**src/rtl/load_store_unit.sv**
```systemverilog
// Byte-addressed load/store front end for a word-addressed synchronous data memory.
// Handles sub-word read-modify-write, load extension and access error detection.
module load_store_unit #(
    parameter int MEM_WORDS = 1024
) (
    input  logic        Clock,
    input  logic        Reset,
    input  logic        ReqValid,
    output logic        ReqReady,
    input  logic        ReqWrite,
    input  logic [1:0]  ReqSize,
    input  logic        ReqUnsigned,
    input  logic [31:0] ReqAddr,
    input  logic [31:0] ReqWData,
    output logic        RespValid,
    input  logic        RespReady,
    output logic [31:0] RespData,
    output logic        RespError,
    output logic [31:0] MemAddress,
    output logic        MemWriteEnable,
    output logic [31:0] MemWriteData,
    input  logic [31:0] MemReadData
);

    localparam logic [31:0] WORD_LIMIT = 32'(MEM_WORDS);

    typedef enum logic [2:0] {
        IDLE  = 3'd0,
        RD    = 3'd1,
        MERGE = 3'd2,
        WR    = 3'd3,
        RESP  = 3'd4
    } state_t;

    state_t      state;
    state_t      state_next;

    logic        write_q;
    logic [1:0]  size_q;
    logic        uns_q;
    logic [31:0] addr_q;
    logic [31:0] wdata_q;
    logic [31:0] resp_data;
    logic        resp_err;
    logic        req_err;

    function automatic logic [31:0] extend_load(
        input logic [31:0] word,
        input logic [1:0]  lane,
        input logic [1:0]  size,
        input logic        uns
    );
        logic [7:0]         b;
        logic signed [7:0]  b_s;
        logic [15:0]        h;
        logic signed [15:0] h_s;
        logic [31:0]        r;
        case (lane)
            2'd0:    b = word[7:0];
            2'd1:    b = word[15:8];
            2'd2:    b = word[23:16];
            default: b = word[31:24];
        endcase
        h   = lane[1] ? word[31:16] : word[15:0];
        b_s = $signed(b);
        h_s = $signed(h);
        case (size)
            2'b00:   r = uns ? {24'd0, b} : 32'(b_s);
            2'b01:   r = uns ? {16'd0, h} : 32'(h_s);
            default: r = word;
        endcase
        return r;
    endfunction

    // Replace only the addressed lane(s) of the word just read back.
    function automatic logic [31:0] merge_store(
        input logic [31:0] old_word,
        input logic [31:0] new_data,
        input logic [1:0]  lane,
        input logic [1:0]  size
    );
        logic [31:0] w;
        w = old_word;
        if (size == 2'b00) begin
            case (lane)
                2'd0:    w[7:0]   = new_data[7:0];
                2'd1:    w[15:8]  = new_data[7:0];
                2'd2:    w[23:16] = new_data[7:0];
                default: w[31:24] = new_data[7:0];
            endcase
        end else if (size == 2'b01) begin
            if (lane[1]) w[31:16] = new_data[15:0];
            else         w[15:0]  = new_data[15:0];
        end else begin
            w = new_data;
        end
        return w;
    endfunction

    always_comb begin
        req_err = (ReqSize == 2'b11)
               || ((ReqSize == 2'b01) && ReqAddr[0])
               || ((ReqSize == 2'b10) && (ReqAddr[1:0] != 2'b00))
               || ({2'b00, ReqAddr[31:2]} >= WORD_LIMIT);
    end

    always_ff @(posedge Clock or posedge Reset) begin
        if (Reset) state <= IDLE;
        else       state <= state_next;
    end

    always_comb begin
        state_next     = state;
        ReqReady       = 1'b0;
        RespValid      = 1'b0;
        MemWriteEnable = 1'b0;
        MemWriteData   = 32'd0;
        MemAddress     = 32'd0;
        case (state)
            IDLE: begin
                ReqReady = !Reset;
                if (ReqValid) begin
                    if (req_err)                             state_next = RESP;
                    else if (ReqWrite && (ReqSize == 2'b10)) state_next = WR;
                    else                                     state_next = RD;
                end
            end
            RD: begin
                MemAddress = {2'b00, addr_q[31:2]};
                state_next = MERGE;
            end
            MERGE: begin
                MemAddress = {2'b00, addr_q[31:2]};
                state_next = write_q ? WR : RESP;
            end
            WR: begin
                MemAddress     = {2'b00, addr_q[31:2]};
                MemWriteEnable = 1'b1;
                MemWriteData   = wdata_q;
                state_next     = RESP;
            end
            RESP: begin
                RespValid = 1'b1;
                if (RespReady) state_next = IDLE;
            end
            default: state_next = IDLE;
        endcase
    end

    always_ff @(posedge Clock or posedge Reset) begin
        if (Reset) begin
            write_q   <= 1'b0;
            size_q    <= 2'b00;
            uns_q     <= 1'b0;
            addr_q    <= 32'd0;
            wdata_q   <= 32'd0;
            resp_data <= 32'd0;
            resp_err  <= 1'b0;
        end else begin
            case (state)
                IDLE: begin
                    if (ReqValid) begin
                        write_q   <= ReqWrite;
                        size_q    <= ReqSize;
                        uns_q     <= ReqUnsigned;
                        addr_q    <= ReqAddr;
                        wdata_q   <= ReqWData;
                        resp_data <= 32'd0;
                        resp_err  <= req_err;
                    end
                end
                // Read data arrives here, one cycle after the RD address.
                MERGE: begin
                    if (write_q) wdata_q   <= merge_store(MemReadData, wdata_q, addr_q[1:0], size_q);
                    else         resp_data <= extend_load(MemReadData, addr_q[1:0], size_q, uns_q);
                end
                RESP: begin
                    if (RespReady) begin
                        resp_data <= 32'd0;
                        resp_err  <= 1'b0;
                    end
                end
                default: ;
            endcase
        end
    end

    assign RespData  = resp_data;
    assign RespError = resp_err;

endmodule

```
**config.mk**
```make
export PLATFORM = ihp-sg13g2
export DESIGN_NAME = load_store_unit
export DESIGN_NICKNAME = d
export VERILOG_FILES = /design/src/rtl/load_store_unit.sv
export SDC_FILE = /design/constraint.sdc
export NUM_CORES = 1
export LEC_CHECK = 0
export ABC_CLOCK_PERIOD_IN_PS = 2220
export BUFFER_PORTS_ARGS = -buffer_cell sg13g2_buf_2
export CORE_UTILIZATION = 48
export CTS_CLUSTER_SIZE = 8
export DETAILED_ROUTE_END_ITERATION = 10
export PLACE_DENSITY = 0.79
export SLEW_MARGIN = 10
export SYNTH_ARGS = -nofsm -noshare
export SYNTH_HDL_FRONTEND = slang
export SYNTH_SLANG_ARGS = --single-unit
```
**constraint.sdc**
```tcl
create_clock -name Clock -period 2.22 [get_ports Clock]
set_clock_uncertainty 0.05 [all_clocks]
set_input_delay 0.333 -clock Clock [delete_from_list [all_inputs] [get_ports Clock]]
set_output_delay 0.333 -clock Clock [all_outputs]
set_load 0.005 [all_outputs]
```
==> run_results.csv, run 1 <==
group,metric,value,unit
clocking,clock-sinks,104,
drt,wl_per_cell,29.9,um
floorplanning,taps,0,
drt,via_per_inst,6.10,
drt,metal4WireLength,1110,um
timing,tightest_slew,0.483,ns
timing,finalMaxSlewViolations,0,
yosys,ys_seq_area_share,47.0,%
timing,drv_fanout,1,
drt,drc,0,
layout,n_fill_cell,1151,
yosys,synth-main-ff-cell,"dfrbpq_1",
yosys,syn_avg_cell_area,17.2,um2
grt,grt_first_pass_wirelength,38200,um
floorplanning,dieArea,0.0343,mm2
timing,rsz0062_at_grt,"false",
run_status,status,"complete, but fails checks",
yosys,synthTopCellsByArea,"dfrbpq_1 (47%), mux2_1 (15%), and2_1 (5.4%)",
timing,hold_viol_final,0,
place,routabilityCongestion,0.591,
timing,final.setup.tns,0,ns
layout,multi_input_area,0.00495,mm2
grt,grt_overflow_total,0,
yosys,ys_ff_latch,104,
place,place_ws,0.547,ns
hold_path,holdCritPathClass,"input pin to flip-flop",
layout,regArea,0.00509,mm2
floorplanning,core_area,0.0221,mm2
drt,dr.pass1.iters,4,
timing,relSlewSlack,80.7,%
drt,num_vias,5300,
drt,top_layer_used,"Metal5",
layout,layout-drive-gt1-share,27.6,%
layout,area_delta_synth_final,22.6,%
pwr,p_per_area,414,mW/mm2
timing,setup_ws,0.248,ns
run_status,violations,"fanout limit",
clocking,clk_pin_slew,0.03,ns
clocking,cts_resized,0,
drt,metal3WireLength,12800,um
timing,fin_crit_sh,88.8,%
place,io_buffers,201,
yosys,synth_top_area_share,47.0,%
timing,setup_viol,0,
place,hpwl,21300,um
layout,layout.nets,967,
floorplanning,die_h,185,um
layout,antenna_cells,0,
clocking,hold_buffers,0,
drt,postRouteAntennaNets,0,
floorplanning,pin_count,204,
grt,grt_pass1_vias,5457,
pwr,leakagePower,645,nW
clocking,clk_latency,0.30,ns
grt,track_usage,10.0,%
grt,antenna_found_initial,0,
grt,grt_max_degree,17,
setup_path,start_kind,"flip-flop",
clocking,numCtsBuffers,17,
drt,drt_wl_total,26000,um
floorplanning,placementRows,39,
flow_run,maxCapViolations,0,
clocking,clockRootBuffer,"buf_8",
setup_path,crit_required,1.84,ns
pwr,ir_worst_vdd,13.2,mV
yosys,yosys.area.top_type,"dfrbpq_1",
floorplanning,initial_utilization,49.1,%
setup_path,arrival,1.59,ns
drt,drtIter0Drc,365,
setup_path,endpoint_kind,"output port",
drt,wl_metal2,12000,um
floorplanning,fp.dieW,185,um
yosys,yosysWarnings,1,
timing,min_period,1.97,ns
clocking,htreeDepth,4,
timing,clock.fmax,507,MHz
clocking,clock_path_buffers,2,
yosys,yosysMostFrequentCell,"dfrbpq_1",
yosys,synth_area,0.0108,mm2
clocking,postCtsSetupBuffers,0,
clocking,cts_tree,"done",
yosys,synth_cell_types,34,
yosys,syn_inst,630,
setup_path,critPathKind,"flip-flop to output port",
setup_path,crit_fanout,8,
yosys,netlist_top_cells_count,"dfrbpq_1 (104), mux2_1 (88), and2_1 (65), nand2_1 (61), o21ai_1 (60)",
-- worst paths after layout --
kind,depth (start not counted),slack (ns),to,from
min in group asynchronous,2,0.25,RespError,Reset
worst min register to register,2,0.23,wdata_q[16],wdata_q[16]
max in group asynchronous,5,1.25,wdata_q[15],Reset
worst min-delay path,2,0.18,addr_q[5],ReqAddr[5]
worst max-delay path,8,0.25,MemWriteData[21],state[1]
worst max register to register,6,0.64,wdata_q[2],size_q[0]
-- worst max-delay path: stages (launching register included) --
cell	delay, ns
dfrbpq_1	0.21
buf_1	0.15
inv_2	0.09
nor2_1	0.09
and2_1	0.21
buf_1	0.19
buf_1	0.17
and2_1	0.12
buf_2	0.07
-- layer usage --
metal | track usage (%) | vias up
Metal1 | - | 2714
Metal2 | 23.2 | 2406
Metal3 | 17.2 | 173
Metal4 | 0.236 | 7
Metal5 | 0 | -
-- final cells by class --
type	count	area share [%]
Clock buffer	17	5.64
Clock inverter	8	0.328
Inverter	22	0.956
Multi-Input combinational cell	449	37.3
Sequential cell	104	38.4
Tie cell	2	0.109
Timing Repair Buffer	267	17.4
-- cell families (layout without fill, tap and decap cells) --
kind of cell    Yosys count  count (layout)  share of synthesized area, %
mux                      88              88                          14.7
buf+inv                  76             314                          7.20
compound gates          132             132                          12.7
simple gates            229             229                          18.3
other cells               1               2                        0.0670
flops                   104             104                          47.0
-- sequential cells by signal, summed over array words and instances (netlist names) --
| signal | cells |
|---|---|
| RespData | 32 |
| addr_q | 32 |
| wdata_q | 32 |
| state | 3 |
| size_q | 2 |
| RespError | 1 |
| uns_q | 1 |
| write_q | 1 |
-- layout by cell type (no fill, tap or decap), types with 2 or more instances in the layout --
master	Yosys	layout
nor4_1	5	5
buf_16	2	16
or2_1	3	3
nor2_2	3	3
nand2b_1	5	5
and3_1	3	3
nor3_1	9	9
o21ai_1	60	60
nor2b_1	9	9
a21o_1	22	22
inv_2	3	4
nand2_1	61	61
a21oi_1	20	20
nand3_1	14	14
a221oi_1	12	12
tielo	1	2
inv_1	19	26
a22oi_1	18	18
buf_1	16	64
mux2_1	88	88
dfrbpq_1	104	104
nor2_1	35	35
buf_2	22	203
and2_1	65	65
nand2_2	10	10
-- power breakdown --
part | internal [mW] | switching (mW)
combinational | 0.390 | 0.398
sequential | 2.92 | 0.158
clock | 1.09 | 0.547
-- metrics by stage --
stage	area (um2)	hold slack [ns]	total power [mW]	std cells	utilization, %
3_3_place_gp	12500	0.222	3.85	844	56.6
4_1_cts	13300	0.168	5.51	869	60.2
3_5_place_dp	12500	0.227	3.87	844	56.6
5_1_grt	13300	0.158	5.68	869	60.2
6_report	13300	0.182	5.50	869	60.2
2_1_floorplan	10800	0.212	3.64	631	-
Note: power is estimated with default switching activity, not from simulation.
==> run 2, diff against run 1 <==
--- a/config.mk
+++ b/config.mk
@@ -7,10 +7,11 @@
 export LEC_CHECK = 0
 export ABC_CLOCK_PERIOD_IN_PS = 2220
 export BUFFER_PORTS_ARGS = -buffer_cell sg13g2_buf_2
-export CORE_UTILIZATION = 48
+export CORE_UTILIZATION = 49
+export CTS_BUF_LIST = sg13g2_buf_8
 export CTS_CLUSTER_SIZE = 8
 export DETAILED_ROUTE_END_ITERATION = 10
-export PLACE_DENSITY = 0.79
+export PLACE_DENSITY = 0.8
 export SLEW_MARGIN = 10
 export SYNTH_ARGS = -nofsm -noshare
 export SYNTH_HDL_FRONTEND = slang
==> run_results.csv, run 2 (same netlist as run 1, synthesis figures left out) <==
group,metric,value,unit
setup_path,endpoint_kind,"output port",
setup_path,path_delay_family,"buffers and inverters",
timing,finalMaxSlewViolations,0,
place,io_buffers,201,
layout,layout-drive-gt1-share,27.8,%
setup_path,reg2reg_depth,8,
layout,fin_cells,871,
clocking,numCtsBuffers,17,
setup_path,path_common_cell,"buf_1",
floorplanning,fp.dieW,184,um
run_status,violations,"fanout limit",
setup_path,crit_slowest_cell,"and2_1",
timing,relSlewSlack,81.0,%
floorplanning,core_area,0.0213,mm2
grt,track_usage,10.7,%
timing,min_period,1.88,ns
place,routabilityCongestion,0.576,
clocking,cts_tree,"done",
floorplanning,placementRows,38,
clocking,clockRootBuffer,"buf_8",
layout,multi_input_area,0.00495,mm2
timing,hold_viol_final,0,
grt,grt_overflow_total,0,
timing,rsz0062_at_grt,"false",
timing,tightest_slew,0.477,ns
drt,dr.pass1.iters,5,
clocking,clock_path_buffers,2,
clocking,clock-sinks,104,
clocking,cts_resized,0,
floorplanning,dieArea,0.0337,mm2
drt,drc,0,
timing,clock.fmax,532,MHz
floorplanning,pin_count,204,
layout,final_common_cell,"buf_2",
drt,via_per_inst,6.25,
timing,fin_crit_sh,84.7,%
floorplanning,die_h,184,um
grt,grt_first_pass_wirelength,40500,um
drt,postRouteAntennaNets,0,
setup_path,critPathBufInv,5,
setup_path,critPathKind,"flip-flop to output port",
setup_path,crit_required,1.84,ns
layout,layout.nets,969,
layout,antenna_cells,0,
setup_path,r2r-end,"RespData[26]",
hold_path,holdCritPathClass,"flip-flop to flip-flop",
place,dpl.cell_count,846,
layout,layout_common_cells,"buf_2 (205), dfrbpq_1 (104), mux2_1 (88), and2_1 (65), buf_1 (64)",
drt,num_vias,5447,
setup_path,r2r_slack,0.57,ns
timing,setup_viol,0,
layout,regArea,0.00509,mm2
pwr,p_per_area,378,mW/mm2
setup_path,crit_fanout,8,
setup_path,crit_end,"MemWriteData[10]",
timing,final.setup.tns,0,ns
clocking,clk_latency,0.23,ns
setup_path,start_kind,"flip-flop",
floorplanning,taps,0,
setup_path,arrival,1.50,ns
grt,grt_pass1_vias,5669,
setup_path,cp.depth,8,
timing,drv_fanout,1,
clocking,htreeDepth,4,
grt,grt_max_degree,17,
drt,drt_wl_total,27000,um
drt,wl_per_cell,31.0,um
setup_path,max_stage_delay,0.22,ns
layout,n_fill_cell,1104,
run_status,status,"complete, but fails checks",
layout,area_delta_synth_final,19.6,%
layout,final_util,60.8,%
clocking,postCtsSetupBuffers,0,
setup_path,r2r_start,"state[1]",
clocking,hold_buffers,0,
flow_run,maxCapViolations,0,
place,hpwl,22500,um
floorplanning,initial_utilization,50.8,%
drt,drtIter0Drc,339,
pwr,leakagePower,608,nW
grt,antenna_found_initial,0,
clocking,clk_pin_slew,0.03,ns
setup_path,cp_cell_sequence,"buf_1, inv_2, nor2_1, and2_1, buf_1, buf_1, and2_1, buf_2",
setup_path,crit_start,"state[1]",
pwr,ir_worst_vdd,5.11,mV
[run 2: cell count changes in the layout (fill, tap and decap cells not counted)]
cell    previous run  this run
buf_8              1        17
buf_16            16         0
buf_2            203       205
[run 2: through the flow]
step	total power [mW]	hold WS, ns	setup slack [ns]	cell area (um2)
after floorplan	3.64	0.212	0.719	10800
after global placement	3.84	0.222	0.653	12500
after detailed placement	3.88	0.229	0.582	12500
after CTS	4.91	0.228	0.318	13000
after global routing	5.08	0.219	0.189	13000
final	4.90	0.236	0.339	13000
[run 2: worst min-delay path by stage]
| stage | from | endpoint | slack (ns) | depth (start not counted) |
|---|---|---|---|---|
| 2_1_floorplan | wdata_q[16] | wdata_q[16] | 0.21 | 2 |
| 3_3_place_gp | wdata_q[17] | wdata_q[17] | 0.22 | 2 |
| 3_5_place_dp | wdata_q[26] | wdata_q[26] | 0.23 | 2 |
| 4_1_cts | ReqAddr[9] | addr_q[9] | 0.23 | 2 |
| 5_1_grt | ReqAddr[5] | addr_q[5] | 0.22 | 2 |
| 6_report | wdata_q[26] | wdata_q[26] | 0.24 | 2 |
[run 2: area by class of cell]
| class | instances | share of cell area, % |
|---|---|---|
| timing repair buffer | 269 | 17.9 |
| clock inverter | 8 | 0.336 |
| inverter | 22 | 0.980 |
| sequential | 104 | 39.3 |
| multi-input combinational | 449 | 38.2 |
| clock buffer | 17 | 3.10 |
| tie | 2 | 0.112 |
[run 2: routing by layer]
layer	up-vias	wire, um	track usage, %
Metal5	-	0	0
Metal3	207	12700	17.4
Metal2	2516	12800	25.2
Metal4	2	1480	1.05
Metal1	2722	-	-
[run 2: where the power goes]
| part | internal (mW) | total, mW | switching [mW] |
|---|---|---|---|
| clock | 0.569 | 1.03 | 0.462 |
| combinational | 0.392 | 0.802 | 0.410 |
| sequential | 2.91 | 3.07 | 0.153 |
[run 2: tightest hold or removal path, stage by stage (launching register included)]
cell	delay, ns
dfrbpq_1	0.17
nand2_1	0.04
o21ai_1	0.04
==> run 3, diff against run 2 <==
--- a/config.mk
+++ b/config.mk
@@ -5,13 +5,13 @@
 export SDC_FILE = /design/constraint.sdc
 export NUM_CORES = 1
 export LEC_CHECK = 0
-export ABC_CLOCK_PERIOD_IN_PS = 2220
+export ABC_CLOCK_PERIOD_IN_PS = 1900
 export BUFFER_PORTS_ARGS = -buffer_cell sg13g2_buf_2
-export CORE_UTILIZATION = 49
+export CORE_UTILIZATION = 54
 export CTS_BUF_LIST = sg13g2_buf_8
 export CTS_CLUSTER_SIZE = 8
 export DETAILED_ROUTE_END_ITERATION = 10
-export PLACE_DENSITY = 0.8
+export PLACE_DENSITY = 0.84
 export SLEW_MARGIN = 10
 export SYNTH_ARGS = -nofsm -noshare
 export SYNTH_HDL_FRONTEND = slang
==> constraint.sdc (replaced) <==
create_clock -name Clock -period 1.9 [get_ports Clock]
set_clock_uncertainty 0.05 [all_clocks]
set_input_delay 0.285 -clock Clock [delete_from_list [all_inputs] [get_ports Clock]]
set_output_delay 0.285 -clock Clock [all_outputs]
set_load 0.005 [all_outputs]
==> run_results.csv, run 3 (same netlist as run 1, synthesis figures left out) <==
group,metric,value,unit
timing,hold_slack,0.201,ns
run_status,violations,"fanout limit",
setup_path,reg2reg_depth,8,
setup_path,critPathKind,"flip-flop to output port",
timing,relSlewSlack,82.3,%
clocking,hold_buffers,0,
clocking,numCtsBuffers,17,
pwr,p_int,4.53,mW
layout,final_common_cell,"buf_2",
floorplanning,placementRows,37,
floorplanning,taps,0,
layout,antenna_cells,0,
run_status,status,"complete, but fails checks",
clocking,cts_tree,"done",
setup_path,crit_fanout,8,
drt,num_vias,5511,
drt,via_per_inst,6.28,
setup_path,crit_required,1.56,ns
flow_run,maxCapViolations,0,
layout,final_cell_area,0.0130,mm2
pwr,clkPwrFrac,20.7,%
clocking,htreeDepth,4,
place,place_ws,0.342,ns
drt,drt_wl_total,26400,um
grt,track_usage,11.3,%
setup_path,crit_slowest_cell,"dfrbpq_1",
floorplanning,fp.dieW,177,um
place,post_dp_cell_area,0.0126,mm2
grt,grt_pass1_vias,5689,
setup_path,max_stage_delay,0.24,ns
clocking,clk_latency,0.23,ns
timing,clock.fmax,579,MHz
clocking,clock-sinks,104,
floorplanning,core_area,0.0197,mm2
layout,fin_cells,878,
pwr,power,5.71,mW
setup_path,endpoint_kind,"output port",
timing,rsz0062_at_grt,"false",
grt,grt_max_degree,17,
pwr,pwr-share-seq,63.0,%
pwr,comb_power_share,16.3,%
floorplanning,dieArea,0.0312,mm2
timing,setup_ws,0.172,ns
drt,dr.pass1.iters,4,
layout,layout.nets,976,
setup_path,r2r-end,"RespData[16]",
timing,hold_viol_final,0,
grt,grt_overflow_total,0,
layout,layout-drive-gt1-share,27.7,%
drt,drtIter0Drc,453,
layout,final_util,65.9,%
pwr,swShare,20.7,%
pwr,leakagePower,514,nW
floorplanning,die_h,177,um
timing,final.setup.tns,0,ns
setup_path,cp_cell_sequence,"inv_2, nor2_1, and2_1, buf_2, buf_1, and2_1, buf_2",
timing,drv_fanout,1,
setup_path,arrival,1.39,ns
floorplanning,pin_count,204,
clocking,postCtsSetupBuffers,0,
hold_path,holdCritPathClass,"input pin to flip-flop",
place,hpwl,21900,um
floorplanning,initial_utilization,54.9,%
layout,area_delta_synth_final,20.1,%
layout,layout_common_cells,"buf_2 (205), dfrbpq_1 (104), mux2_1 (88), buf_1 (71), and2_1 (65)",
pwr,p_sw,1.18,mW
setup_path,crit_start,"state[1]",
setup_path,start_kind,"flip-flop",
timing,fin_crit_sh,91.0,%
hold_path,min_from,"ReqAddr[10]",
timing,min_period,1.73,ns
setup_path,r2r_start,"state[1]",
clocking,clockRootBuffer,"buf_8",
drt,wl_per_cell,30.1,um
timing,tightest_slew,0.443,ns
grt,antenna_found_initial,0,
hold_path,hold_end,"addr_q[10]",
drt,drc,0,
setup_path,r2r_slack,0.33,ns
timing,finalMaxSlewViolations,0,
place,dpl.cell_count,853,
place,io_buffers,201,
pwr,ir_worst_vdd,5.16,mV
timing,setup_viol,0,
clocking,clock_path_buffers,2,
hold_path,hold_path_depth,2,
clocking,clk_pin_slew,0.03,ns
place,routabilityCongestion,0.588,
drt,postRouteAntennaNets,0,
pwr,p_per_area,439,mW/mm2
grt,grt_first_pass_wirelength,39900,um
[run 3: power by group through the flow]
| stage | Combinational [mW] | Clock [mW] | Sequential (mW) |
|---|---|---|---|
| final | 0.930 | 1.18 | 3.59 |
| after global routing | 1.01 | 1.28 | 3.63 |
| after CTS | 0.912 | 1.20 | 3.59 |
| after detailed placement | 0.908 | 0 | 3.62 |
| after global placement | 0.872 | 0 | 3.61 |
| after floorplan | 0.725 | 0 | 3.53 |
[run 3: how the worst max path moves through the flow]
stage,cells after the start,to
finish,7,MemWriteData[31]
global route,7,MemWriteData[9]
floorplan,1,RespData[0]
CTS,7,MemAddress[28]
detailed placement,7,MemAddress[28]
global placement,7,MemAddress[7]
[run 3: repair_timing]
action	4_1_cts	5_1_grt
resized for setup	0	2
endpoints found under the setup margin	0	8
endpoints found under the hold margin	0	0
[run 3: final cells by class]
cell class                 instances  area (um2)
clock buffer                      17         401
clock inverter                     8        43.5
fill                             950        6730
inverter                          22         127
multi-input combinational        449        4950
sequential                       104        5090
tie                                2        14.5
timing repair buffer             276        2380
[run 3: critical path, delay by kind of cell (launching register included)]
family,cells,cell delay (ns)
AND/OR/NAND/NOR,3,0.44
buffers and inverters,4,0.48
flip-flops,1,0.24
[run 3: metal layers]
metal	part of all wire [%]	routed length, um	up-vias	GRT usage [%]
Metal3	46	12100	238	18.0
Metal5	0.015	4	-	0
Metal4	6.5	1720	2	0.974
Metal2	48	12600	2544	27.2
Metal1	-	-	2727	-
